Note: the PDK is modified. The flow below ran on ASAP7 with modified .lib files, in which the cells' delays, pin capacitances and power were randomly rescaled. The results are therefore not those of the original ASAP7. The other PDK files (.lef, .gds, wire RC) are unchanged.

File: src/rtl/aes_ctl_pkg.sv
// aes_ctl_pkg: shared constants and FSM encoding for the AES core arbiter.
package aes_ctl_pkg;
    localparam int AES_BLK_W = 128;
    localparam int AES_CORE_LAT = 11;
    typedef enum logic [1:0] {IDLE, ISSUE, BUSY, RESP} state_t;
endpackage

File: src/rtl/rr_arbiter.sv
// rr_arbiter: combinational round-robin pick of the first valid request after last_grant.
module rr_arbiter #(
    parameter int NUM_REQ = 2,
    parameter int ID_W = $clog2(NUM_REQ)
) (
    input  logic [NUM_REQ-1:0] req,
    input  logic [ID_W-1:0]    last_grant,
    input  logic               en,
    output logic [NUM_REQ-1:0] grant,
    output logic [ID_W-1:0]    grant_idx
);
    logic [ID_W-1:0] j;
    // Scan from lowest to highest priority so the nearest follower of last_grant wins.
    always_comb begin
        grant = '0;
        grant_idx = '0;
        j = '0;
        for (int i = NUM_REQ; i >= 1; i--) begin
            j = ID_W'((int'(last_grant) + i) % NUM_REQ);
            if (en && req[j]) begin
                grant = '0;
                grant[j] = 1'b1;
                grant_idx = j;
            end
        end
    end
endmodule

File: src/rtl/aes_core_arbiter.sv
// aes_core_arbiter: round-robin sharing of one iterative aes_128 core between NUM_REQ requesters.
module aes_core_arbiter
    import aes_ctl_pkg::*;
#(
    parameter int NUM_REQ = 2,
    parameter int ID_W = $clog2(NUM_REQ)
) (
    input  logic                           clk,
    input  logic                           rst,
    input  logic [NUM_REQ-1:0]             req_valid,
    output logic [NUM_REQ-1:0]             req_ready,
    input  logic [NUM_REQ*AES_BLK_W-1:0]   req_data,
    input  logic [NUM_REQ*AES_BLK_W-1:0]   req_key,
    input  logic [NUM_REQ-1:0]             req_encrypt,
    output logic                           rsp_valid,
    input  logic                           rsp_ready,
    output logic [AES_BLK_W-1:0]           rsp_data,
    output logic [ID_W-1:0]                rsp_id,
    output logic                           busy,
    output logic                           core_start,
    output logic [AES_BLK_W-1:0]           core_data_in,
    output logic [AES_BLK_W-1:0]           core_key,
    output logic                           core_encrypt,
    input  logic [AES_BLK_W-1:0]           core_data_out,
    input  logic                           core_done
);
    state_t state;
    logic [ID_W-1:0] last_grant;
    logic [ID_W-1:0] grant_idx;
    logic [NUM_REQ-1:0] grant;

    rr_arbiter #(.NUM_REQ(NUM_REQ), .ID_W(ID_W)) u_arb (
        .req(req_valid),
        .last_grant(last_grant),
        .en(state == IDLE),
        .grant(grant),
        .grant_idx(grant_idx)
    );

    assign req_ready = grant;

    // core_done is only honoured in BUSY, so the level left over from the previous block is harmless.
    always_ff @(posedge clk) begin
        if (rst) begin
            state <= IDLE;
            last_grant <= ID_W'(NUM_REQ - 1);
            rsp_valid <= 1'b0;
            rsp_data <= '0;
            rsp_id <= '0;
            busy <= 1'b0;
            core_start <= 1'b0;
            core_data_in <= '0;
            core_key <= '0;
            core_encrypt <= 1'b0;
        end else begin
            core_start <= 1'b0;
            case (state)
                IDLE: if (|grant) begin
                    core_data_in <= req_data[int'(grant_idx)*AES_BLK_W +: AES_BLK_W];
                    core_key <= req_key[int'(grant_idx)*AES_BLK_W +: AES_BLK_W];
                    core_encrypt <= req_encrypt[grant_idx];
                    rsp_id <= grant_idx;
                    last_grant <= grant_idx;
                    core_start <= 1'b1;
                    busy <= 1'b1;
                    state <= ISSUE;
                end
                ISSUE: state <= BUSY;
                BUSY: if (core_done) begin
                    rsp_data <= core_data_out;
                    rsp_valid <= 1'b1;
                    state <= RESP;
                end
                RESP: if (rsp_ready) begin
                    rsp_valid <= 1'b0;
                    busy <= 1'b0;
                    state <= IDLE;
                end
                default: state <= IDLE;
            endcase
        end
    end
endmodule

File: config.mk
export PLATFORM = asap7
export DESIGN_NAME = aes_core_arbiter
export DESIGN_NICKNAME = d
export VERILOG_FILES = /design/src/rtl/aes_ctl_pkg.sv /design/src/rtl/rr_arbiter.sv /design/src/rtl/aes_core_arbiter.sv
export SDC_FILE = /design/constraint.sdc
export NUM_CORES = 1
export LEC_CHECK = 0
export BUFFER_PORTS_ARGS = -buffer_cell BUFx2_ASAP7_75t_R
export CAP_MARGIN = 5
export CELL_PAD_IN_SITES_DETAIL_PLACEMENT = 0
export CELL_PAD_IN_SITES_GLOBAL_PLACEMENT = 1
export CORE_AREA = 1 1 34.2 34.4
export CORNER = TC
export DETAILED_ROUTE_END_ITERATION = 12
export DIE_AREA = 0 0 35.2 35.4
export GPL_ROUTABILITY_DRIVEN = 1
export PLACE_DENSITY = 0.69
export SLEW_MARGIN = 20
export SYNTH_ARGS = -nofsm -noshare
export SYNTH_HDL_FRONTEND = slang
export SYNTH_SLANG_ARGS = --single-unit
export TC_NLDM_LIB_FILES = /design/modified/asap7sc7p5t_AO_RVT_TT_nldm_211120.lib /design/modified/asap7sc7p5t_INVBUF_RVT_TT_nldm_220122.lib /design/modified/asap7sc7p5t_OA_RVT_TT_nldm_211120.lib /design/modified/asap7sc7p5t_SIMPLE_RVT_TT_nldm_211120.lib /design/modified/asap7sc7p5t_SEQ_RVT_TT_nldm_220123.lib
File: constraint.sdc
# times in ps, capacitances in fF
create_clock -name clk -period 290 [get_ports clk]
set_input_delay 29 -clock clk [delete_from_list [all_inputs] [get_ports clk]]
set_output_delay 29 -clock clk [all_outputs]
set_load 2 [all_outputs]
File: asap7_excerpts/config.mk
# Excerpt of asap7/config.mk
# The design's config.mk overrides what is set with ?=.
export DONT_USE_CELLS          = *x1p*_ASAP7* *xp*_ASAP7*
export DONT_USE_CELLS          += SDF* ICG*
export IO_PLACER_H             ?= M4
export IO_PLACER_V             ?= M5
export PLACE_DENSITY ?= 0.60
export MIN_ROUTING_LAYER       ?= M2
export MIN_CLK_ROUTING_LAYER   ?= M4
export MAX_ROUTING_LAYER       ?= M7
File: asap7_excerpts/tech.lef
# Excerpt of asap7/lef/asap7_tech_1x_201209.lef
LAYER M2
  TYPE ROUTING ;
  DIRECTION HORIZONTAL ;
  WIDTH 0.018 ;
  PITCH 0.045 0.036 ;
END M2
LAYER M3
  TYPE ROUTING ;
  DIRECTION VERTICAL ;
  PITCH 0.036 ;
  WIDTH 0.018 ;
END M3
LAYER M4
  TYPE ROUTING ;
  DIRECTION HORIZONTAL ;
  PITCH 0.048 ;
  WIDTH 0.024 ;
END M4
LAYER M5
  TYPE ROUTING ;
  DIRECTION VERTICAL ;
  PITCH 0.048 ;
  WIDTH 0.024 ;
END M5
LAYER M6
  TYPE ROUTING ;
  DIRECTION HORIZONTAL ;
  PITCH 0.064 ;
  WIDTH 0.032 ;
END M6
LAYER M7
  TYPE ROUTING ;
  DIRECTION VERTICAL ;
  PITCH 0.064 ;
  WIDTH 0.032 ;
  TYPE ROUTING ;
  DIRECTION VERTICAL ;
END M7
# Excerpt of asap7/lef/asap7sc7p5t_28_R_1x_220121a.lef
SITE asap7sc7p5t
  CLASS CORE ;
  SIZE 0.054 BY 0.270 ;
END asap7sc7p5t
File: asap7_excerpts/setRC.tcl
# Excerpt of asap7/setRC.tcl
# Resistance in kohm and capacitance in fF, per um of wire. Final timing uses extracted values instead.
set_layer_rc -layer M2 -resistance 4.62311E-02 -capacitance 1.84542E-01
set_layer_rc -layer M3 -resistance 3.63251E-02 -capacitance 1.53955E-01
set_layer_rc -layer M4 -resistance 2.03083E-02 -capacitance 1.89434E-01
set_layer_rc -layer M5 -resistance 1.93005E-02 -capacitance 1.71593E-01
set_layer_rc -layer M6 -resistance 1.18619E-02 -capacitance 1.76146E-01
set_layer_rc -layer M7 -resistance 1.25311E-02 -capacitance 1.47030E-01
set_wire_rc -signal -resistance 3.23151E-02 -capacitance 1.73323E-01
set_wire_rc -clock -resistance 5.13971E-02 -capacitance 1.44549E-01
File: asap7_excerpts/modified/cells.lib
/* Modified .lib (not the original ASAP7 values) */
/* Excerpt of the modified library that the flow read. It holds, for a selection of cell families,
   the type with the most instances after synthesis (run 1). Some cells of the worst setup path
   after synthesis (run 1) are included. Delay tables are given for some arcs of that path, cut to
   the rows and columns near its slews and loads. Where several tables fit an arc's edges, the
   slowest sets its delay; tables that set no delay on this path are left out. The other tables are
   samples, cut to their first index points. Units and nominal conditions, the same in each file,
   are given once. Everything else is left out. */
/* /design/modified/asap7sc7p5t_AO_RVT_TT_nldm_211120.lib (modified) */
library (asap7sc7p5t_AO_RVT_TT_nldm_211120) {
  delay_model : table_lookup;
  capacitive_load_unit (1,ff);
  leakage_power_unit : "1pW";
  time_unit : "1ps";
  voltage_unit : "1V";
  nom_voltage : 0.7;
  lu_table_template (delay_template_7x7_x1) {
    variable_1 : input_net_transition;
    variable_2 : total_output_net_capacitance;
  }
  cell (AOI21x1_ASAP7_75t_R) {
    area : 0.11664;
    leakage_power () {
      value : 53.3228;
    }
    pin (Y) {
      direction : output;
      function : "(!A1 * !B) + (!A2 * !B)";
      timing () {
        related_pin : "A1";
        timing_sense : negative_unate;
        timing_type : combinational;
        cell_rise (delay_template_7x7_x1) {
          index_1 ("5, 10, 20");
          index_2 ("0.36, 0.72, 1.44");
          values ( \
            "5.01663, 5.95481, 7.75749", \
            "5.78237, 6.71165, 8.52512", \
            "6.9249, 8.04358, 10.0588" \
          );
        }
      }
    }
    pin (A1) {
      direction : input;
      capacitance : 1.3684;
    }
    pin (A2) {
      direction : input;
      capacitance : 1.18485;
    }
    pin (B) {
      direction : input;
      capacitance : 1.39528;
    }
  }
}
/* /design/modified/asap7sc7p5t_INVBUF_RVT_TT_nldm_220122.lib (modified) */
library (asap7sc7p5t_INVBUF_RVT_TT_nldm_211120) {
  lu_table_template (delay_template_7x7_x1) {
    variable_1 : input_net_transition;
    variable_2 : total_output_net_capacitance;
  }
  cell (BUFx2_ASAP7_75t_R) {
    area : 0.0729;
    leakage_power () {
      value : 51.8419;
    }
    pin (Y) {
      direction : output;
      function : "A";
      timing () {
        related_pin : "A";
        timing_sense : positive_unate;
        timing_type : combinational;
        cell_rise (delay_template_7x7_x1) {
          index_1 ("10, 20, 40");
          index_2 ("5.76, 11.52, 23.04");
          values ( \
            "28.9485, 40.6862, 63.9726", \
            "32.1658, 43.9007, 67.2352", \
            "37.8654, 49.6504, 72.9251" \
          );
        }
      }
    }
    pin (A) {
      direction : input;
      capacitance : 0.587707;
    }
  }
  cell (INVx1_ASAP7_75t_R) {
    area : 0.04374;
    leakage_power () {
      value : 21.9983;
    }
    pin (Y) {
      direction : output;
      function : "!A";
    }
    pin (A) {
      direction : input;
      capacitance : 0.843102;
    }
  }
  cell (INVx3_ASAP7_75t_R) {
    area : 0.0729;
    pin (Y) {
      direction : output;
      function : "!A";
      timing () {
        related_pin : "A";
        timing_sense : negative_unate;
        timing_type : combinational;
        cell_rise (delay_template_7x7_x1) {
          index_1 ("10, 20, 40, 80");
          index_2 ("5.76, 11.52");
          values ( \
            "11.8631, 18.66", \
            "15.2109, 21.9698", \
            "20.6519, 28.7481", \
            "28.0438, 39.2905" \
          );
        }
      }
    }
    pin (A) {
      direction : input;
      capacitance : 2.40293;
    }
  }
}
/* /design/modified/asap7sc7p5t_OA_RVT_TT_nldm_211120.lib (modified) */
library (asap7sc7p5t_OA_RVT_TT_nldm_211120) {
  lu_table_template (delay_template_7x7_x1) {
    variable_1 : input_net_transition;
    variable_2 : total_output_net_capacitance;
  }
  cell (OA211x2_ASAP7_75t_R) {
    area : 0.11664;
    leakage_power () {
      value : 79.223;
    }
    pin (Y) {
      direction : output;
      function : "(A1 * B * C) + (A2 * B * C)";
    }
    pin (A1) {
      direction : input;
      capacitance : 0.68821;
    }
    pin (A2) {
      direction : input;
      capacitance : 0.72884;
    }
    pin (B) {
      direction : input;
      capacitance : 0.555275;
    }
    pin (C) {
      direction : input;
      capacitance : 0.57028;
    }
  }
  cell (OAI21x1_ASAP7_75t_R) {
    area : 0.11664;
    pin (Y) {
      direction : output;
      function : "(!A1 * !A2) + (!B)";
      timing () {
        related_pin : "B";
        timing_sense : negative_unate;
        timing_type : combinational;
        when : "(!A1 * A2)";
        cell_fall (delay_template_7x7_x1) {
          index_1 ("10, 20");
          index_2 ("5.76, 11.52");
          values ( \
            "19.7834, 33.0168", \
            "22.3281, 35.7086" \
          );
        }
      }
    }
    pin (A1) {
      direction : input;
      capacitance : 1.56848;
    }
    pin (A2) {
      direction : input;
      capacitance : 1.34302;
    }
    pin (B) {
      direction : input;
      capacitance : 1.76347;
    }
  }
}
/* /design/modified/asap7sc7p5t_SIMPLE_RVT_TT_nldm_211120.lib (modified) */
library (asap7sc7p5t_SIMPLE_RVT_TT_nldm_211120) {
  lu_table_template (delay_template_7x7_x1) {
    variable_1 : input_net_transition;
    variable_2 : total_output_net_capacitance;
  }
  power_lut_template (power_template_7x7_x1) {
    variable_1 : input_transition_time;
    variable_2 : total_output_net_capacitance;
  }
  cell (AND3x4_ASAP7_75t_R) {
    area : 0.20412;
    pin (Y) {
      direction : output;
      function : "(A * B * C)";
      timing () {
        related_pin : "A";
        timing_sense : positive_unate;
        timing_type : combinational;
        cell_rise (delay_template_7x7_x1) {
          index_1 ("40, 80");
          index_2 ("2.88, 5.76");
          values ( \
            "28.519, 31.8838", \
            "34.5557, 38.0285" \
          );
        }
      }
    }
    pin (A) {
      direction : input;
      capacitance : 1.01481;
    }
    pin (B) {
      direction : input;
      capacitance : 0.9719;
    }
    pin (C) {
      direction : input;
      capacitance : 1.00449;
    }
  }
  cell (AND4x2_ASAP7_75t_R) {
    area : 0.11664;
    leakage_power () {
      value : 53.7286;
    }
    pin (Y) {
      direction : output;
      function : "(A * B * C * D)";
    }
    pin (A) {
      direction : input;
      capacitance : 0.605984;
    }
    pin (B) {
      direction : input;
      capacitance : 0.562178;
    }
    pin (C) {
      direction : input;
      capacitance : 0.559657;
    }
    pin (D) {
      direction : input;
      capacitance : 0.577132;
    }
  }
  cell (NAND2x1_ASAP7_75t_R) {
    area : 0.08748;
    leakage_power () {
      value : 54.7413;
    }
    pin (Y) {
      direction : output;
      function : "(!A) + (!B)";
      timing () {
        related_pin : "A";
        timing_sense : negative_unate;
        timing_type : combinational;
        cell_rise (delay_template_7x7_x1) {
          index_1 ("5, 10");
          index_2 ("0.72, 1.44, 2.88");
          values ( \
            "8.40545, 10.8065, 15.4895", \
            "9.79493, 12.2747, 16.9421" \
          );
        }
      }
      internal_power () {
        related_pin : "B";
        rise_power (power_template_7x7_x1) {
          index_1 ("5, 10, 20");
          index_2 ("0.72, 1.44, 2.88");
          values ( \
            "0.22104, 0.229833, 0.236955", \
            "0.212344, 0.219233, 0.227202", \
            "0.203742, 0.208984, 0.216924" \
          );
        }
      }
    }
    pin (A) {
      direction : input;
      capacitance : 1.03969;
    }
    pin (B) {
      direction : input;
      capacitance : 1.03985;
    }
  }
  cell (NOR2x1_ASAP7_75t_R) {
    area : 0.08748;
    leakage_power () {
      value : 40.2108;
    }
    pin (Y) {
      direction : output;
      function : "(!A * !B)";
      timing () {
        related_pin : "A";
        timing_sense : negative_unate;
        timing_type : combinational;
        cell_rise (delay_template_7x7_x1) {
          index_1 ("5, 10, 20");
          index_2 ("0.72, 1.44");
          values ( \
            "8.73638, 11.3774", \
            "10.1517, 12.8136", \
            "12.3989, 15.3609" \
          );
        }
      }
    }
    pin (A) {
      direction : input;
      capacitance : 1.15156;
    }
    pin (B) {
      direction : input;
      capacitance : 1.16976;
    }
  }
  cell (OR3x1_ASAP7_75t_R) {
    area : 0.08748;
    leakage_power () {
      value : 70.1384;
    }
    pin (Y) {
      direction : output;
      function : "(A) + (B) + (C)";
      timing () {
        related_pin : "B";
        timing_sense : positive_unate;
        timing_type : combinational;
        cell_rise (delay_template_7x7_x1) {
          index_1 ("20, 40");
          index_2 ("0.72, 1.44, 2.88");
          values ( \
            "14.8771, 17.349, 22.0329", \
            "18.1982, 20.6949, 25.4217" \
          );
        }
      }
      internal_power () {
        related_pin : "C";
        rise_power (power_template_7x7_x1) {
          index_1 ("5, 10, 20");
          index_2 ("0.72, 1.44, 2.88");
          values ( \
            "0.102394, 0.106678, 0.110375", \
            "0.098619, 0.102823, 0.10719", \
            "0.0946895, 0.0979771, 0.10157" \
          );
        }
      }
    }
    pin (A) {
      direction : input;
      capacitance : 0.786707;
    }
    pin (B) {
      direction : input;
      capacitance : 0.735572;
    }
    pin (C) {
      direction : input;
      capacitance : 0.735953;
    }
  }
}
/* /design/modified/asap7sc7p5t_SEQ_RVT_TT_nldm_220123.lib (modified) */
library (asap7sc7p5t_SEQ_RVT_TT_nldm_220123) {
  lu_table_template (delay_template_7x7) {
    variable_1 : input_net_transition;
    variable_2 : total_output_net_capacitance;
  }
  power_lut_template (passive_power_template_7x1) {
    variable_1 : input_transition_time;
  }
  cell (DFFHQNx1_ASAP7_75t_R) {
    area : 0.2916;
    leakage_power () {
      value : 158.519;
    }
    pin (QN) {
      direction : output;
      function : "IQN";
      timing () {
        related_pin : "CLK";
        timing_sense : non_unate;
        timing_type : rising_edge;
        cell_rise (delay_template_7x7) {
          index_1 ("5, 10, 20");
          index_2 ("2.88, 5.76");
          values ( \
            "48.3529, 59.132", \
            "49.7565, 60.5342", \
            "52.3961, 63.1747" \
          );
        }
      }
    }
    pin (CLK) {
      direction : input;
      capacitance : 0.555441;
      internal_power () {
        when : "(!D * !QN)";
        fall_power (passive_power_template_7x1) {
          index_1 ("5, 10, 20");
          values ( \
            "0.74025, 0.735822, 0.728213" \
          );
        }
      }
    }
    pin (D) {
      direction : input;
      capacitance : 0.653822;
    }
    ff (IQN,IQNN) {
      clocked_on : "CLK";
      next_state : "!D";
    }
  }
}
Results with the modified .lib:
# After elaboration in Yosys (flattened, before gate mapping)
# Cells that the tools add are included.
[totals] regBits=392 input_bits=648 output_inout_bits=391 wordCells=64
[op_classes] n_addsub=2 magnitude_cmp=5 eq_ne=6 shifts=2 mux=24 n_bitwise=1 n_reduce_logical=14
[ops] op="indexed part select 256 x 9 -> 128 bit" n=2
[ops] op="2-to-1 mux 1 bit" n=14
[ops] op="2-to-1 mux 2 bit" n=5
[ops] op="AND reduction 3 bit" n=3
[ops] op="case mux 2 bit (4 select lines)" n=1
[ops] op="less-than comparator 1 x 2 -> 1 bit (second input constant)" n=3
[ops] op="inequality test 2 bit (second input constant)" n=3
[ops] op="equality test 2 bit (second input constant)" n=2
[ops] op="logical AND 1 bit" n=4
[ops] op="case mux 1 bit (2 select lines)" n=2
[ops] op="AND reduction 2 bit" n=2
[ops] op="nonzero test 2 bit" n=2
[ops] op="OR reduction 2 bit" n=2
[ops] op="adder 1 bit (second input constant)" n=2
[ops] op="demux 1 bit (select 1 bit)" n=2
[ops] op="equality test 2 x 1 -> 1 bit (second input constant)" n=1
[ops] op=">= comparator 1 bit (second input constant)" n=2
[ops] op="logical NOT 2 bit" n=1
[ops] op="NOT 1 bit" n=1

# Longest topological paths before layout
# Gate-level depths: netlist (run 1).
[depth] ltp_word=10 depth_mapped=7 depth_no_buf=5

# Modules after synthesis
# From an unflattened synthesis (run 1), not the netlist that was laid out.
[unflattened] cells_unflattened=2280 hier_area_um2=286.220
[by_module_without_submodules] module="aes_core_arbiter" n_inst=1 cells_each=2275 area_per_inst_um2=285.797 seq_area_each_um2=114.307
[by_module_without_submodules] module="rr_arbiter" n_inst=1 cells_each=5 area_per_inst_um2=0.423 seq_area_each_um2=0.000

# Least setup slack after synthesis (run 1)
# Ideal clock, no wire load.
[synth_timing] kind="register to register" startpoint="register state[1]" endpoint="register core_data_in[10]" setup_ps=16.3 t_arrival_ps=224.6 required_time_ps=273.7 path_slack_ps=49.1 stages_incl_launch_ff=8 path_buffers=2 period_less_slack_ps=240.9 path_cell_list="DFFHQNx1 -> AND3x4 -> OAI21x1 -> INVx3 -> BUFx6f -> BUFx2 -> OR3x1 -> AND4x2"
[synth_via] elab_chain_cells=6 elab_cells_between_ends=10 cone_classes="shift: 1; mux: 4; reduce/logical: 5"
[synth_rtl] item="start: declaration" line="aes_core_arbiter.sv:27" rtl="state_t state;"
[synth_rtl] item="start signal: assignment" line="aes_core_arbiter.sv:45" rtl="state <= IDLE;"
[synth_rtl] item="start signal: assignment" line="aes_core_arbiter.sv:66" rtl="state <= ISSUE;"
[synth_rtl] item="start signal: assignment" line="aes_core_arbiter.sv:68" rtl="ISSUE: state <= BUSY;"
[synth_rtl] item="logical NOT 2 bit (*)" line="aes_core_arbiter.sv:35, aes_core_arbiter.sv:57"
[synth_rtl] item="parallel branches: the longest is 5 deep, another holds indexed part select 256 x 9 -> 128 bit"
[synth_rtl] item="end signal: assignment" line="aes_core_arbiter.sv:59" rtl="core_data_in <= req_data[int'(grant_idx)*AES_BLK_W +: AES_BLK_W];"
[synth_rtl] item="end: declaration" line="aes_core_arbiter.sv:21" rtl="output logic [AES_BLK_W-1:0] core_data_in,"
# Every way passes the cells marked *.
# A chain may end at the register's enable or synchronous reset.

# Final worst setup path (run 1)
[layout_timing] startpoint="register state[0]" endpoint="register core_data_in[125]"
# Same word-level chain as after synthesis.

# Cells and area after synthesis (run 1), for the excerpt's cell types
[synth_cell_usage] cell="OR3x1" n=517 total_area_um2=45.227
[synth_cell_usage] cell="INVx1" n=394 total_area_um2=17.234
[synth_cell_usage] cell="DFFHQNx1" n=392 total_area_um2=114.307
[synth_cell_usage] cell="NAND2x1" n=386 total_area_um2=33.767
[synth_cell_usage] cell="AND4x2" n=206 total_area_um2=24.028
[synth_cell_usage] cell="OA211x2" n=128 total_area_um2=14.930
[synth_cell_usage] cell="BUFx2" n=115 total_area_um2=8.384
[synth_cell_usage] cell="NOR2x1" n=5 total_area_um2=0.437
[synth_cell_usage] cell="OAI21x1" n=2 total_area_um2=0.233
[synth_cell_usage] cell="AND3x4" n=1 total_area_um2=0.204
[synth_cell_usage] cell="AOI21x1" n=1 total_area_um2=0.117
[synth_cell_usage] cell="INVx3" n=1 total_area_um2=0.073
[synth_cell_usage] cell="types not in the excerpt (11)" n=161 total_area_um2=17.321
[synth_cell_usage] cell="total" n=2309 total_area_um2=276.262

# Cell delays on the worst setup path before layout (run 1)
# Ideal clock, no wire load.
[synth_launch] kind="register to register" launch_clk_at_ps=0.0
[synth_path_arcs] cell="DFFHQNx1" arc="CLK->QN" edges="rise->rise" input_slew_ps=0.0 load_fF=5.24 cell_delay_ps=55.8
[synth_path_arcs] cell="AND3x4" arc="A->Y" edges="rise->rise" input_slew_ps=45.8 load_fF=1.76 cell_delay_ps=28.1
[synth_path_arcs] cell="OAI21x1" arc="B->Y" edges="rise->fall" input_slew_ps=10.3 load_fF=5.93 cell_delay_ps=20.2
[synth_path_arcs] cell="INVx3" arc="A->Y" edges="fall->rise" input_slew_ps=34.3 load_fF=6.32 cell_delay_ps=19.8
[synth_path_arcs] cell="BUFx6f" arc="A->Y" edges="rise->rise" input_slew_ps=23.6 load_fF=6.72 cell_delay_ps=24.2
[synth_path_arcs] cell="BUFx2" arc="A->Y" edges="rise->rise" input_slew_ps=14.7 load_fF=7.21 cell_delay_ps=33.4
[synth_path_arcs] cell="OR3x1" arc="B->Y" edges="rise->rise" input_slew_ps=35.9 load_fF=0.56 cell_delay_ps=17.0
[synth_path_arcs] cell="AND4x2" arc="B->Y" edges="rise->rise" input_slew_ps=7.2 load_fF=0.65 cell_delay_ps=26.1
[synth_capture] t_arrival_ps=224.6 required_time_ps=273.7 path_slack_ps=49.1

Results with the modified .lib:
==> results of run 1 <==
-- area by class of cell --
type | count | share of cell area [%]
Timing Repair Buffer | 2712 | 42.77
Multi-Input combinational cell | 1308 | 26.08
Sequential cell | 392 | 23.72
Inverter | 395 | 3.616
Clock buffer | 38 | 1.891
Tap cell | 308 | 1.864
Timing Repair inverter | 2 | 0.03631
Clock inverter | 1 | 0.02118
-- timing repair --
action	4_1_cts	5_1_grt
hold buffers	715	861
setup buffers	9	2
hold endpoints to repair	392	318
gates cloned	2	5
pin swaps	1	18
setup endpoints to repair	1	223
resized for setup	9	37
-- state kept, by name (all words and copies together), names as in the netlist --
name          count
core_data_in    128
core_key        128
rsp_data        128
state             2
busy              1
core_encrypt      1
core_start        1
last_grant        1
rsp_id            1
rsp_valid         1
-- cells by family (layout without fill, tap and decap cells) --
kind of cell	after synthesis	after routing	share of synthesized area [%]
buffers and inverters	609	3148	13.27
AND/OR/NAND/NOR	1172	1172	39.65
flip-flops	392	392	41.38
AO/OA/AOI/OAI	136	136	5.710
-- worst max path at each step --
stage	endpoint	slack, ps	cells after the start
6_report	core_data_in[125]$_SDFFE_PP0P_	-26	8
3_3_place_gp	core_key[45]$_SDFFE_PP0P_	15	7
3_5_place_dp	core_key[45]$_SDFFE_PP0P_	13	6
2_1_floorplan	core_data_in[10]$_SDFFE_PP0P_	49	7
4_1_cts	core_data_in[10]$_SDFFE_PP0P_	-2	7
5_1_grt	core_key[6]$_SDFFE_PP0P_	-12	8
-- layout by cell type (no fill, tap or decap), drive strengths merged --
| cell type | Yosys | final |
|---|---|---|
| AND2 | 3 | 3 |
| NOR3 | 1 | 1 |
| OA211 | 128 | 128 |
| DFFHQN | 392 | 392 |
| AOI21 | 1 | 1 |
| INV | 395 | 398 |
| AND3 | 3 | 3 |
| BUF | 214 | 2750 |
| AND4 | 257 | 257 |
| NAND2 | 386 | 386 |
| AO21 | 1 | 1 |
| OAI21 | 2 | 2 |
| OA21 | 4 | 4 |
| NOR2 | 5 | 5 |
| OR3 | 517 | 517 |
-- through the flow --
step	worst slack (ps)	hold slack (ps)	setup TNS (ps)	util, %
after floorplan	49.07	44.61	0	-
after global placement	14.58	54.40	0	32.10
after detailed placement	13.26	54.30	0	32.10
after CTS	-1.620	-61.33	-14.91	37.77
after global routing	-12.48	-42.11	-187.6	43.76
final	-26.31	-37.45	-516.4	43.76
-- worst min-delay path, delay by kind of cell --
family                 cells  cell delay [ps]
AND/OR/NAND/NOR            2               36
buffers and inverters      1               16
-- routing by layer --
layer | track usage, % | vias up
M1 | - | 12680
M2 | 21.34 | 16864
M3 | 17.89 | 2701
M4 | 7.574 | 643
M5 | 6.380 | 6
M6 | 0 | 0
M7 | 0 | -
-- power breakdown --
part	total [uW]	internal, uW	switching, uW
combinational	2410	1360	1050
sequential	2640	2470	171
clock	1390	727	664
==> metrics.log, run 1 <==
[metrics] placer congestion estimate: 0.6085
[metrics] Hold Path Sink: core_data_in[52]$_SDFFE_PP0P_
[metrics] number of antenna-violating nets in the routed design: 0
[metrics] initial core utilization: 25.09%
[metrics] DR DRC count: 0
[metrics] arrival time of data at the critical path endpoint: 415 ps
[metrics] maximum clock path buffer count: 3
[metrics] Power, Total: between 6000 and 7000 uW
[metrics] maximum clock skew at final layout: roughly 10 ps
[metrics] period utilisation layout: 109.1%
[metrics] cell count after synthesis: 2309
[metrics] y dimension of the die: 35.40 um
[metrics] ratio of total power to cell area: 13380 nW/um^2
[metrics] Peak VDD IR: 7128 uV
[metrics] Primary FF master, synth: DFFHQNx1
[metrics] CTS tree: done
[metrics] final-report hold violation count: 213
[metrics] vias: 32894
[metrics] number of levels in the clock H-tree: 1
[metrics] wire length on M3: 5367 um
[metrics] YS warnings: 1
[metrics] clock input transition at the sequential cells of the worst setup and hold paths: about 20 ps
[metrics] cell taking the most area after synthesis: DFFHQNx1
[metrics] critical path buffer and inverter count: 4
[metrics] io pins: 1039
[metrics] Seq. cell area: 114.3 sq um
[metrics] synthesized area per cell: 0.1196 sq um
[metrics] source of the worst hold timing path: req_data[180]
[metrics] average routed wire per standard cell: 2.399 um
[metrics] Critical Path Start Type: flip-flop
[metrics] Placed Instance Area: 353.4 sq um
[metrics] CTS buffer count: 24
[metrics] start-to-end type of the worst setup path: reg2reg
[metrics] list of cells traversed by the critical path: BUFx3 > AND2x4 > OAI21x1 > BUFx6f > BUFx24 > OR3x1 > BUFx2 > AND4x2
[metrics] setup slack of the most critical reg-to-reg path: -26 ps
[metrics] Max FO, Critical Path: 101
[metrics] clock sink count: 392
[metrics] flip-flop and latch count after synthesis: 392
[metrics] reg2reg start: state[0]$_SDFFE_PP0P_
[metrics] net count of the mapped netlist: 2957
[metrics] number of filler cells placed in the layout: 5357
[metrics] crit path launch: state[0]$_SDFFE_PP0P_
[metrics] number of max-cap violations: 0
[metrics] final worst path period need: 316.3 ps
[metrics] Final Worst Setup Slack: -26.31 ps
[metrics] Detailed Route Iter0 Violations: 649
[metrics] core box area: roughly 1100 sq um
[metrics] top cells by instance count after synthesis: OR3x1 (517), INVx1 (394), DFFHQNx1 (392)
[metrics] root cell of the clock tree: BUFx8
[metrics] area used by multi-input combinational logic: ~130 sq um
[metrics] worst path required time: 389 ps
[metrics] via/cell ratio: 6.380
[metrics] mapped cell area: 276.3 sq um
[metrics] Cell variety after synth: 23
[metrics] Top Family by Delay on Critical Path: buffers and inverters
[metrics] final design instance area without fill: 481.9 sq um
[metrics] area share of the leading cell type in the synthesized netlist: between 40 and 50%
[metrics] GRT Residual Overflow: 0
[metrics] first-pass GRT wire length: around 16000 um
[metrics] width of the die: around 35 um
[metrics] LEAKAGE: 0.2177 uW
[metrics] ys async rst share: 0%
[metrics] Max Freq: 3.161 GHz
[metrics] Slew Limit Headroom: 35.07%
[metrics] violated checks: hold timing, setup timing
[metrics] M4 routed WL: slightly above 2000 um
[metrics] outcome: complete, but fails checks
[metrics] Setup-failing EPs final: 43
[metrics] hold path cells: 3
[metrics] relative area change from synthesis to final layout: 74.43%
[metrics] area enclosed by the die boundary: roughly 1200 sq um
[metrics] cell count after placement: between 3000 and 4000
[metrics] Non-Filler Instances: 5156
[metrics] Diodes inserted: 0
[metrics] final number of max-transition violations: 0
[metrics] final-layout worst hold slack: -37.45 ps
[metrics] number of global-route vias before repair: 26247
[metrics] number of buffers added on ports: 1038
[metrics] unrepaired setup endpoints after global routing: true
[metrics] Crit. End Element: flip-flop
[metrics] ratio of cells with drive above 1 in the final layout: ~64%
[metrics] Std-Cell Rows: 123
[metrics] CP max-delay cell: OR3x1
[metrics] Post-layout nets: 5483
[metrics] Worst Reg2Reg Path Length in Cells: 8
[metrics] count leader, synth: OR3x1
[metrics] number of detailed-routing iterations run before antenna repair: 4
[metrics] clock network latency to the later pin of the worst-skew pair: ~100 ps
[metrics] leading post-synthesis cells by cell area: DFFHQNx1 (41%), OR3x1 (16%), NAND2x1 (12%)
[metrics] Worst Max-Slew Pin Slew: 207.8 ps
[metrics] largest stage delay on the critical path: 48 ps
[metrics] class of the tightest hold or removal check: in2reg
[metrics] aggregate routed wire length: 12370 um
[metrics] wire length on M2: 4016 um
[metrics] sequential-to-total area share from yosys stat: just over 40%
[metrics] hpwl dp: 8794 um
[metrics] critical register-to-register path endpoint: core_data_in[125]$_SDFFE_PP0P_
[metrics] maximum number of pins on one net before global-route repair: 105
[metrics] Overall Global Routing Usage: 10.62%
No activity file was read; power rests on OpenSTA's default activity.
==> inputs of run 2 (changes only) <==
--- a/config.mk
+++ b/config.mk
@@ -9,14 +9,16 @@
 export CAP_MARGIN = 5
 export CELL_PAD_IN_SITES_DETAIL_PLACEMENT = 0
 export CELL_PAD_IN_SITES_GLOBAL_PLACEMENT = 1
-export CORE_AREA = 1 1 34.2 34.4
+export CORE_AREA = 1 1 34.3 34.5
 export CORNER = TC
 export DETAILED_ROUTE_END_ITERATION = 12
-export DIE_AREA = 0 0 35.2 35.4
+export DIE_AREA = 0 0 35.3 35.5
 export GPL_ROUTABILITY_DRIVEN = 1
 export PLACE_DENSITY = 0.69
+export SETUP_SLACK_MARGIN = 5.0
 export SLEW_MARGIN = 20
 export SYNTH_ARGS = -nofsm -noshare
 export SYNTH_HDL_FRONTEND = slang
 export SYNTH_SLANG_ARGS = --single-unit
 export TC_NLDM_LIB_FILES = /design/modified/asap7sc7p5t_AO_RVT_TT_nldm_211120.lib /design/modified/asap7sc7p5t_INVBUF_RVT_TT_nldm_220122.lib /design/modified/asap7sc7p5t_OA_RVT_TT_nldm_211120.lib /design/modified/asap7sc7p5t_SIMPLE_RVT_TT_nldm_211120.lib /design/modified/asap7sc7p5t_SEQ_RVT_TT_nldm_220123.lib
+export TNS_END_PERCENT = 20
==> constraint.sdc (replaced) <==
# times in ps, capacitances in fF
create_clock -name clk -period 370 [get_ports clk]
set_input_delay 37 -clock clk [delete_from_list [all_inputs] [get_ports clk]]
set_output_delay 37 -clock clk [all_outputs]
set_load 2 [all_outputs]
Results with the modified .lib:
==> metrics.log, run 2 (synthesis results as in run 1) <==
[metrics] final worst path period need: 373.9 ps (+57.57 ps)
[metrics] Std-Cell Rows: 123 (unchanged)
[metrics] number of detailed-routing iterations run before antenna repair: 4 (unchanged)
[metrics] Worst Max-Slew Pin Slew: 254.1 ps (+46.28 ps)
[metrics] final number of max-transition violations: 0 (unchanged)
[metrics] clock sink count: 392 (unchanged)
[metrics] Final Worst Setup Slack: -3.876 ps (+22.43 ps)
[metrics] number of filler cells placed in the layout: 5617 (+4.9%)
[metrics] GRT Residual Overflow: 0 (unchanged)
[metrics] highest-count cells in the layout ignoring fill and taps: BUFx2 (2604), OR3x1 (517), INVx1 (393)
[metrics] relative area change from synthesis to final layout: 71.62%
[metrics] start-to-end type of the worst setup path: reg2reg
[metrics] setup TNS: -3.876 ps (+512.5 ps)
[metrics] LEAKAGE: 0.2150 uW (-1.2%)
[metrics] width of the die: 35.30 um (+0.28%)
[metrics] final-layout worst hold slack: -33.37 ps (+4.080 ps)
[metrics] number of buffers added on ports: 1038 (unchanged)
[metrics] CTS buffer count: 26 (+8.3%)
[metrics] outcome: complete, but fails checks
[metrics] average routed wire per standard cell: 2.369 um (-1.2%)
[metrics] placer congestion estimate: 0.6084 (about the same)
[metrics] number of global-route vias before repair: 26103 (-0.55%)
[metrics] arrival time of data at the critical path endpoint: 467 ps (+51 ps)
[metrics] setup slack of the most critical reg-to-reg path: -4 ps (+22 ps)
[metrics] ratio of cells with drive above 1 in the final layout: 63.53% (-0.51 points)
[metrics] worst-case setup slack after placement: 76.56 ps (+63.30 ps)
[metrics] Setup-failing EPs final: 1 (-98%)
[metrics] number of levels in the clock H-tree: 1 (unchanged)
[metrics] initial core utilization: 25.01% (-0.081 points)
[metrics] vias: 32262 (-1.9%)
[metrics] maximum number of pins on one net before global-route repair: 109 (+3.8%)
[metrics] clock network latency to the later pin of the worst-skew pair: 106 ps (+2 ps)
[metrics] Detailed Route Iter0 Violations: 612 (-5.7%)
[metrics] commonest non-fill, non-tap cell in the layout: BUFx2
[metrics] first-pass GRT wire length: 15990 um (-1.1%)
[metrics] Worst Reg2Reg Path Length in Cells: 9 (+1)
[metrics] root cell of the clock tree: BUFx8
[metrics] io pins: 1039 (unchanged)
[metrics] Slew Limit Headroom: 20.60% (-14 points)
[metrics] via/cell ratio: 6.317 (-0.98%)
[metrics] Overall Global Routing Usage: 10.44% (-0.18 points)
[metrics] area enclosed by the die boundary: 1253 sq um (+0.57%)
[metrics] CTS tree: done
[metrics] largest registers: core_data_in (128), core_key (128), rsp_data (128)
[metrics] y dimension of the die: 35.50 um (+0.28%)
[metrics] final-report hold violation count: 154 (-28%)
[metrics] Critical Path Start Type: flip-flop
[metrics] violated checks: hold timing, setup timing
[metrics] class of the tightest hold or removal check: in2reg
[metrics] Peak VDD IR: 5103 uV (-28%)
[metrics] core box area: 1105 sq um (+0.33%)
[metrics] area used by multi-input combinational logic: 125.3 sq um (-0.30%)
[metrics] Seq. cell area: 114.3 sq um (about the same)
[metrics] number of antenna-violating nets in the routed design: 0 (unchanged)
[metrics] worst path required time: 463 ps (+74 ps)
[metrics] Power, Total: 5124 uW (-21%)
[metrics] hold path cells: 3 (unchanged)
[metrics] maximum clock skew at final layout: 10.86 ps (+0.8233 ps)
[metrics] DR DRC count: 0 (unchanged)
[metrics] Max Freq: 2.675 GHz (-15%)
[metrics] hpwl dp: 8612 um (-2.1%)
[metrics] period utilisation layout: 101.0% (-8.0 points)
[metrics] Diodes inserted: 0 (unchanged)
[metrics] clock input transition at the sequential cells of the worst setup and hold paths: 20 ps (about the same)
[metrics] aggregate routed wire length: 12100 um (-2.2%)
[metrics] maximum clock path buffer count: 3 (unchanged)
[metrics] Post-layout nets: 5427 (-1.0%)
[metrics] ratio of total power to cell area: 10810 nW/um^2 (-19%)
[metrics] Crit. End Element: flip-flop
[metrics] Max FO, Critical Path: 108 (+6.9%)
[metrics] number of max-cap violations: 0 (unchanged)
[run 2: what timing repair did]
action | CTS | global route
setup endpoints to repair | 1 | 36
hold buffers | 712 | 852
setup buffers | 1 | 2
gates cloned | 2 | 0
endpoints found under the hold margin | 392 | 269
resized for setup | 0 | 6
[run 2: layout make-up]
| class | count | area share (%) |
|---|---|---|
| tap | 308 | 1.894 |
| clock buffer | 32 | 1.830 |
| inverter | 395 | 3.675 |
| timing repair buffer | 2654 | 41.68 |
| timing repair inverter | 2 | 0.03690 |
| sequential | 392 | 24.11 |
| multi-input combinational | 1308 | 26.43 |
| clock inverter | 16 | 0.3413 |
[run 2: where the power goes]
part / leakage (uW) / internal, uW / switching, uW / total [uW]
registers: 0.0610 / 1940 / 132 / 2070
logic: 0.148 / 1090 / 822 / 1910
clock network: 0.00567 / 576 / 567 / 1140
[run 2: metal layers]
metal  vias up  wire, um  GRT usage (%)
M7           -         0              0
M6           6         0              0
M5          14      1000          6.406
M4         655      2186          8.047
M3        2534      5180          17.40
M2       16478      3732          20.52
M1       12575         -              -
[run 2: worst max-delay path, cell delays in order (launching register included)]
cell	delay, ps
DFFHQNx1	51
BUFx3	25
AND2x4	17
OAI21x1	13
BUFx6f	33
BUFx24	37
OR3x1	35
BUFx2	18
AND4x2	26
BUFx2	18
[run 2: path summary, 6_finish.rpt]
path,start,endpoint
worst max-delay path,state[0]$_SDFFE_PP0P_,core_key[110]$_SDFFE_PP0P_
worst min-delay path,req_key[184],core_key[56]$_SDFFE_PP0P_
worst max register to register,state[0]$_SDFFE_PP0P_,core_key[110]$_SDFFE_PP0P_
worst min register to register,core_key[70]$_SDFFE_PP0P_,core_key[70]$_SDFFE_PP0P_
[run 2: through the flow]
step | area (sq um) | util, % | instances
floorplan | 276.3 | - | 2309
global placement | 349.4 | 31.63 | 3491
detailed placement | 349.4 | 31.63 | 3491
CTS | 411.9 | 37.29 | 4254
global route | 474.1 | 42.92 | 5107
finish | 474.1 | 42.92 | 5107
==> inputs of run 3 (changes only) <==
--- a/config.mk
+++ b/config.mk
@@ -15,7 +15,7 @@
 export DIE_AREA = 0 0 35.3 35.5
 export GPL_ROUTABILITY_DRIVEN = 1
 export PLACE_DENSITY = 0.69
-export SETUP_SLACK_MARGIN = 5.0
+export SKIP_LAST_GASP = 1
 export SLEW_MARGIN = 20
 export SYNTH_ARGS = -nofsm -noshare
 export SYNTH_HDL_FRONTEND = slang
Results with the modified .lib:
==> metrics.log, run 3 (synthesis results as in run 1) <==
[metrics] maximum number of pins on one net before global-route repair: 109 (unchanged)
[metrics] Max Freq: 2.726 GHz (+1.9%)
[metrics] largest registers: core_data_in (128), core_key (128), rsp_data (128)
[metrics] Setup-failing EPs final: 0 (-1)
[metrics] CTS buffer count: 26 (unchanged)
[metrics] final-layout worst hold slack: -35.08 ps (-1.712 ps)
[metrics] maximum clock skew at final layout: 10.88 ps (+0.01900 ps)
[metrics] maximum clock path buffer count: 3 (unchanged)
[metrics] start-to-end type of the worst setup path: reg2reg
[metrics] Comb power frac: 37.3% (about the same)
[metrics] Critical Path Start Type: flip-flop
[metrics] Post-layout nets: 5424 (-0.055%)
[metrics] hold path cells: 3 (unchanged)
[metrics] width of the die: 35.30 um (unchanged)
[metrics] average routed wire per standard cell: 2.387 um (+0.74%)
[metrics] via/cell ratio: 6.316 (about the same)
[metrics] io pins: 1039 (unchanged)
[metrics] worst-case setup slack after placement: 76.56 ps (unchanged)
[metrics] aggregate routed wire length: 12180 um (+0.68%)
[metrics] number of antenna-violating nets in the routed design: 0 (unchanged)
[metrics] path length in cells of the critical path: 5 (-4)
[metrics] GRT Residual Overflow: 0 (unchanged)
[metrics] Overall Global Routing Usage: 10.45% (+0.011 points)
[metrics] DR DRC count: 0 (unchanged)
[metrics] number of filler cells placed in the layout: 5637 (+0.36%)
[metrics] setup TNS: 0 ps (+3.876 ps)
[metrics] outcome: complete, but fails checks
[metrics] largest stage delay on the critical path: 70 ps (+19 ps)
[metrics] CTS tree: done
[metrics] violated checks: hold timing, slew limit
[metrics] initial core utilization: 25.01% (unchanged)
[metrics] Final Worst Setup Slack: 3.211 ps (+7.087 ps)
[metrics] vias: 32239 (-0.071%)
[metrics] number of max-cap violations: 0 (unchanged)
[metrics] relative area change from synthesis to final layout: 71.56% (about the same)
[metrics] number of buffers added on ports: 1038 (unchanged)
[metrics] Diodes inserted: 0 (unchanged)
[metrics] final number of max-transition violations: 2 (+2)
[metrics] hpwl dp: 8612 um (unchanged)
[metrics] clock network power share: 22.3% (about the same)
[metrics] sequential power share: 40.4% (about the same)
[metrics] core box area: 1105 sq um (unchanged)
[metrics] number of global-route vias before repair: 26058 (-0.17%)
[metrics] Crit. End Element: flip-flop
[metrics] critical path buffer and inverter count: 3 (-2)
[metrics] final worst path period need: 366.8 ps (-7.087 ps)
[metrics] Top Family by Delay on Critical Path: buffers and inverters
[metrics] ratio of cells with drive above 1 in the final layout: 63.51% (about the same)
[metrics] worst path required time: 470 ps (+7 ps)
[metrics] commonest non-fill, non-tap cell in the layout: BUFx2
[metrics] arrival time of data at the critical path endpoint: 466 ps (about the same)
[metrics] LEAKAGE: 0.2150 uW (about the same)
[metrics] class of the tightest hold or removal check: in2reg
[metrics] Worst Reg2Reg Path Length in Cells: 5 (-4)
[metrics] number of detailed-routing iterations run before antenna repair: 5 (+1)
[metrics] ratio of total power to cell area: 10820 nW/um^2 (+0.12%)
[metrics] unrepaired setup endpoints after global routing: true
[metrics] cell count after placement: 3491 (unchanged)
[metrics] Peak VDD IR: 5092 uV (-0.21%)
[metrics] final-report hold violation count: 155 (+0.65%)
[metrics] Std-Cell Rows: 123 (unchanged)
[metrics] y dimension of the die: 35.50 um (unchanged)
[metrics] root cell of the clock tree: BUFx8
[metrics] internal portion of total power: 3603 uW (about the same)
[metrics] switching power total: 1525 uW (+0.24%)
[metrics] Max FO, Critical Path: 96 (-11%)
[metrics] Non-Filler Instances: 5104 (-0.059%)
[metrics] clock input transition at the sequential cells of the worst setup and hold paths: 22 ps (+3 ps)
[metrics] highest-count cells in the layout ignoring fill and taps: BUFx2 (2603), OR3x1 (517), INVx1 (393)
[metrics] list of cells traversed by the critical path: INVx1 > OR3x1 > BUFx10 > OA211x2 > BUFx2
[metrics] area enclosed by the die boundary: 1253 sq um (unchanged)
[metrics] Worst Max-Slew Pin Slew: 320.4 ps (+66.31 ps)
[metrics] first-pass GRT wire length: 16000 um (about the same)
[metrics] clock network latency to the later pin of the worst-skew pair: 106 ps (about the same)
[metrics] number of levels in the clock H-tree: 1 (unchanged)
[metrics] net switching fraction of the power: 29.74% (+0.047 points)
[metrics] placer congestion estimate: 0.6084 (unchanged)
[metrics] CP max-delay cell: OA211x2
[metrics] Detailed Route Iter0 Violations: 692 (+13%)
[metrics] clock sink count: 392 (unchanged)
[metrics] Slew Limit Headroom: -0.1196% (-21 points)
[metrics] period utilisation layout: 99.13% (-1.9 points)
## run 3: worst paths after layout
path	from	to	slack [ps]
worst min register to register	core_key[104]$_SDFFE_PP0P_	core_key[104]$_SDFFE_PP0P_	55
worst min-delay path	req_key[104]	core_key[104]$_SDFFE_PP0P_	-35
worst max-delay path	state[0]$_SDFFE_PP0P_	rsp_data[67]$_SDFFE_PP0P_	3
worst max register to register	state[0]$_SDFFE_PP0P_	rsp_data[67]$_SDFFE_PP0P_	3
## run 3: layout make-up
class                   count  area, sq um  share of cell area (%)
flip-flops and latches    392        114.3                   24.12
clock inverters            16        1.618                  0.3415
clock buffers              32        8.675                   1.830
inverters                 395        17.42                   3.676
repair buffers           2651        197.5                   41.66
well taps                 308        8.981                   1.895
multi-input cells        1308        125.3                   26.44
repair inverters            2       0.1750                 0.03691
## run 3: worst reg2reg max path: stages (launching register included)
cell      delay, ps
DFFHQNx1         55
INVx1            21
OR3x1            45
BUFx10           48
OA211x2         168
BUFx2            22
## run 3: what timing repair did
item | 4_1_cts | 5_1_grt
gates resized for setup | 0 | 4
endpoints found under the setup margin | 1 | 31
cloned | 2 | 0
hold buffers | 710 | 852
endpoints found under the hold margin | 392 | 270
setup buffers | 1 | 0
## run 3: stage by stage
| stage | cell area [sq um] | power (uW) | util [%] |
|---|---|---|---|
| CTS | 411.8 | 4886 | 37.27 |
| floorplan | 276.3 | 3197 | - |
| global placement | 349.4 | 3588 | 31.63 |
| detailed placement | 349.4 | 3584 | 31.63 |
| global route | 474.0 | 5253 | 42.90 |
| finish | 474.0 | 5128 | 42.90 |
## run 3: power by group through the flow
stage	sequential [uW]	clock (uW)	combinational, uW
floorplan	2120	0	1080
global placement	2130	0	1460
detailed placement	2130	0	1460
CTS	2070	1160	1660
global route	2080	1190	1980
finish	2070	1150	1910
## run 3: routing by layer
metal / vias up / wire length, um / track usage [%]
M1: 12569 / - / -
M2: 16418 / 3746 / 20.49
M3: 2568 / 5232 / 17.41
M4: 658 / 2209 / 8.099
M5: 18 / 993 / 6.441
M6: 8 / 0 / 0
M7: - / 0 / 0
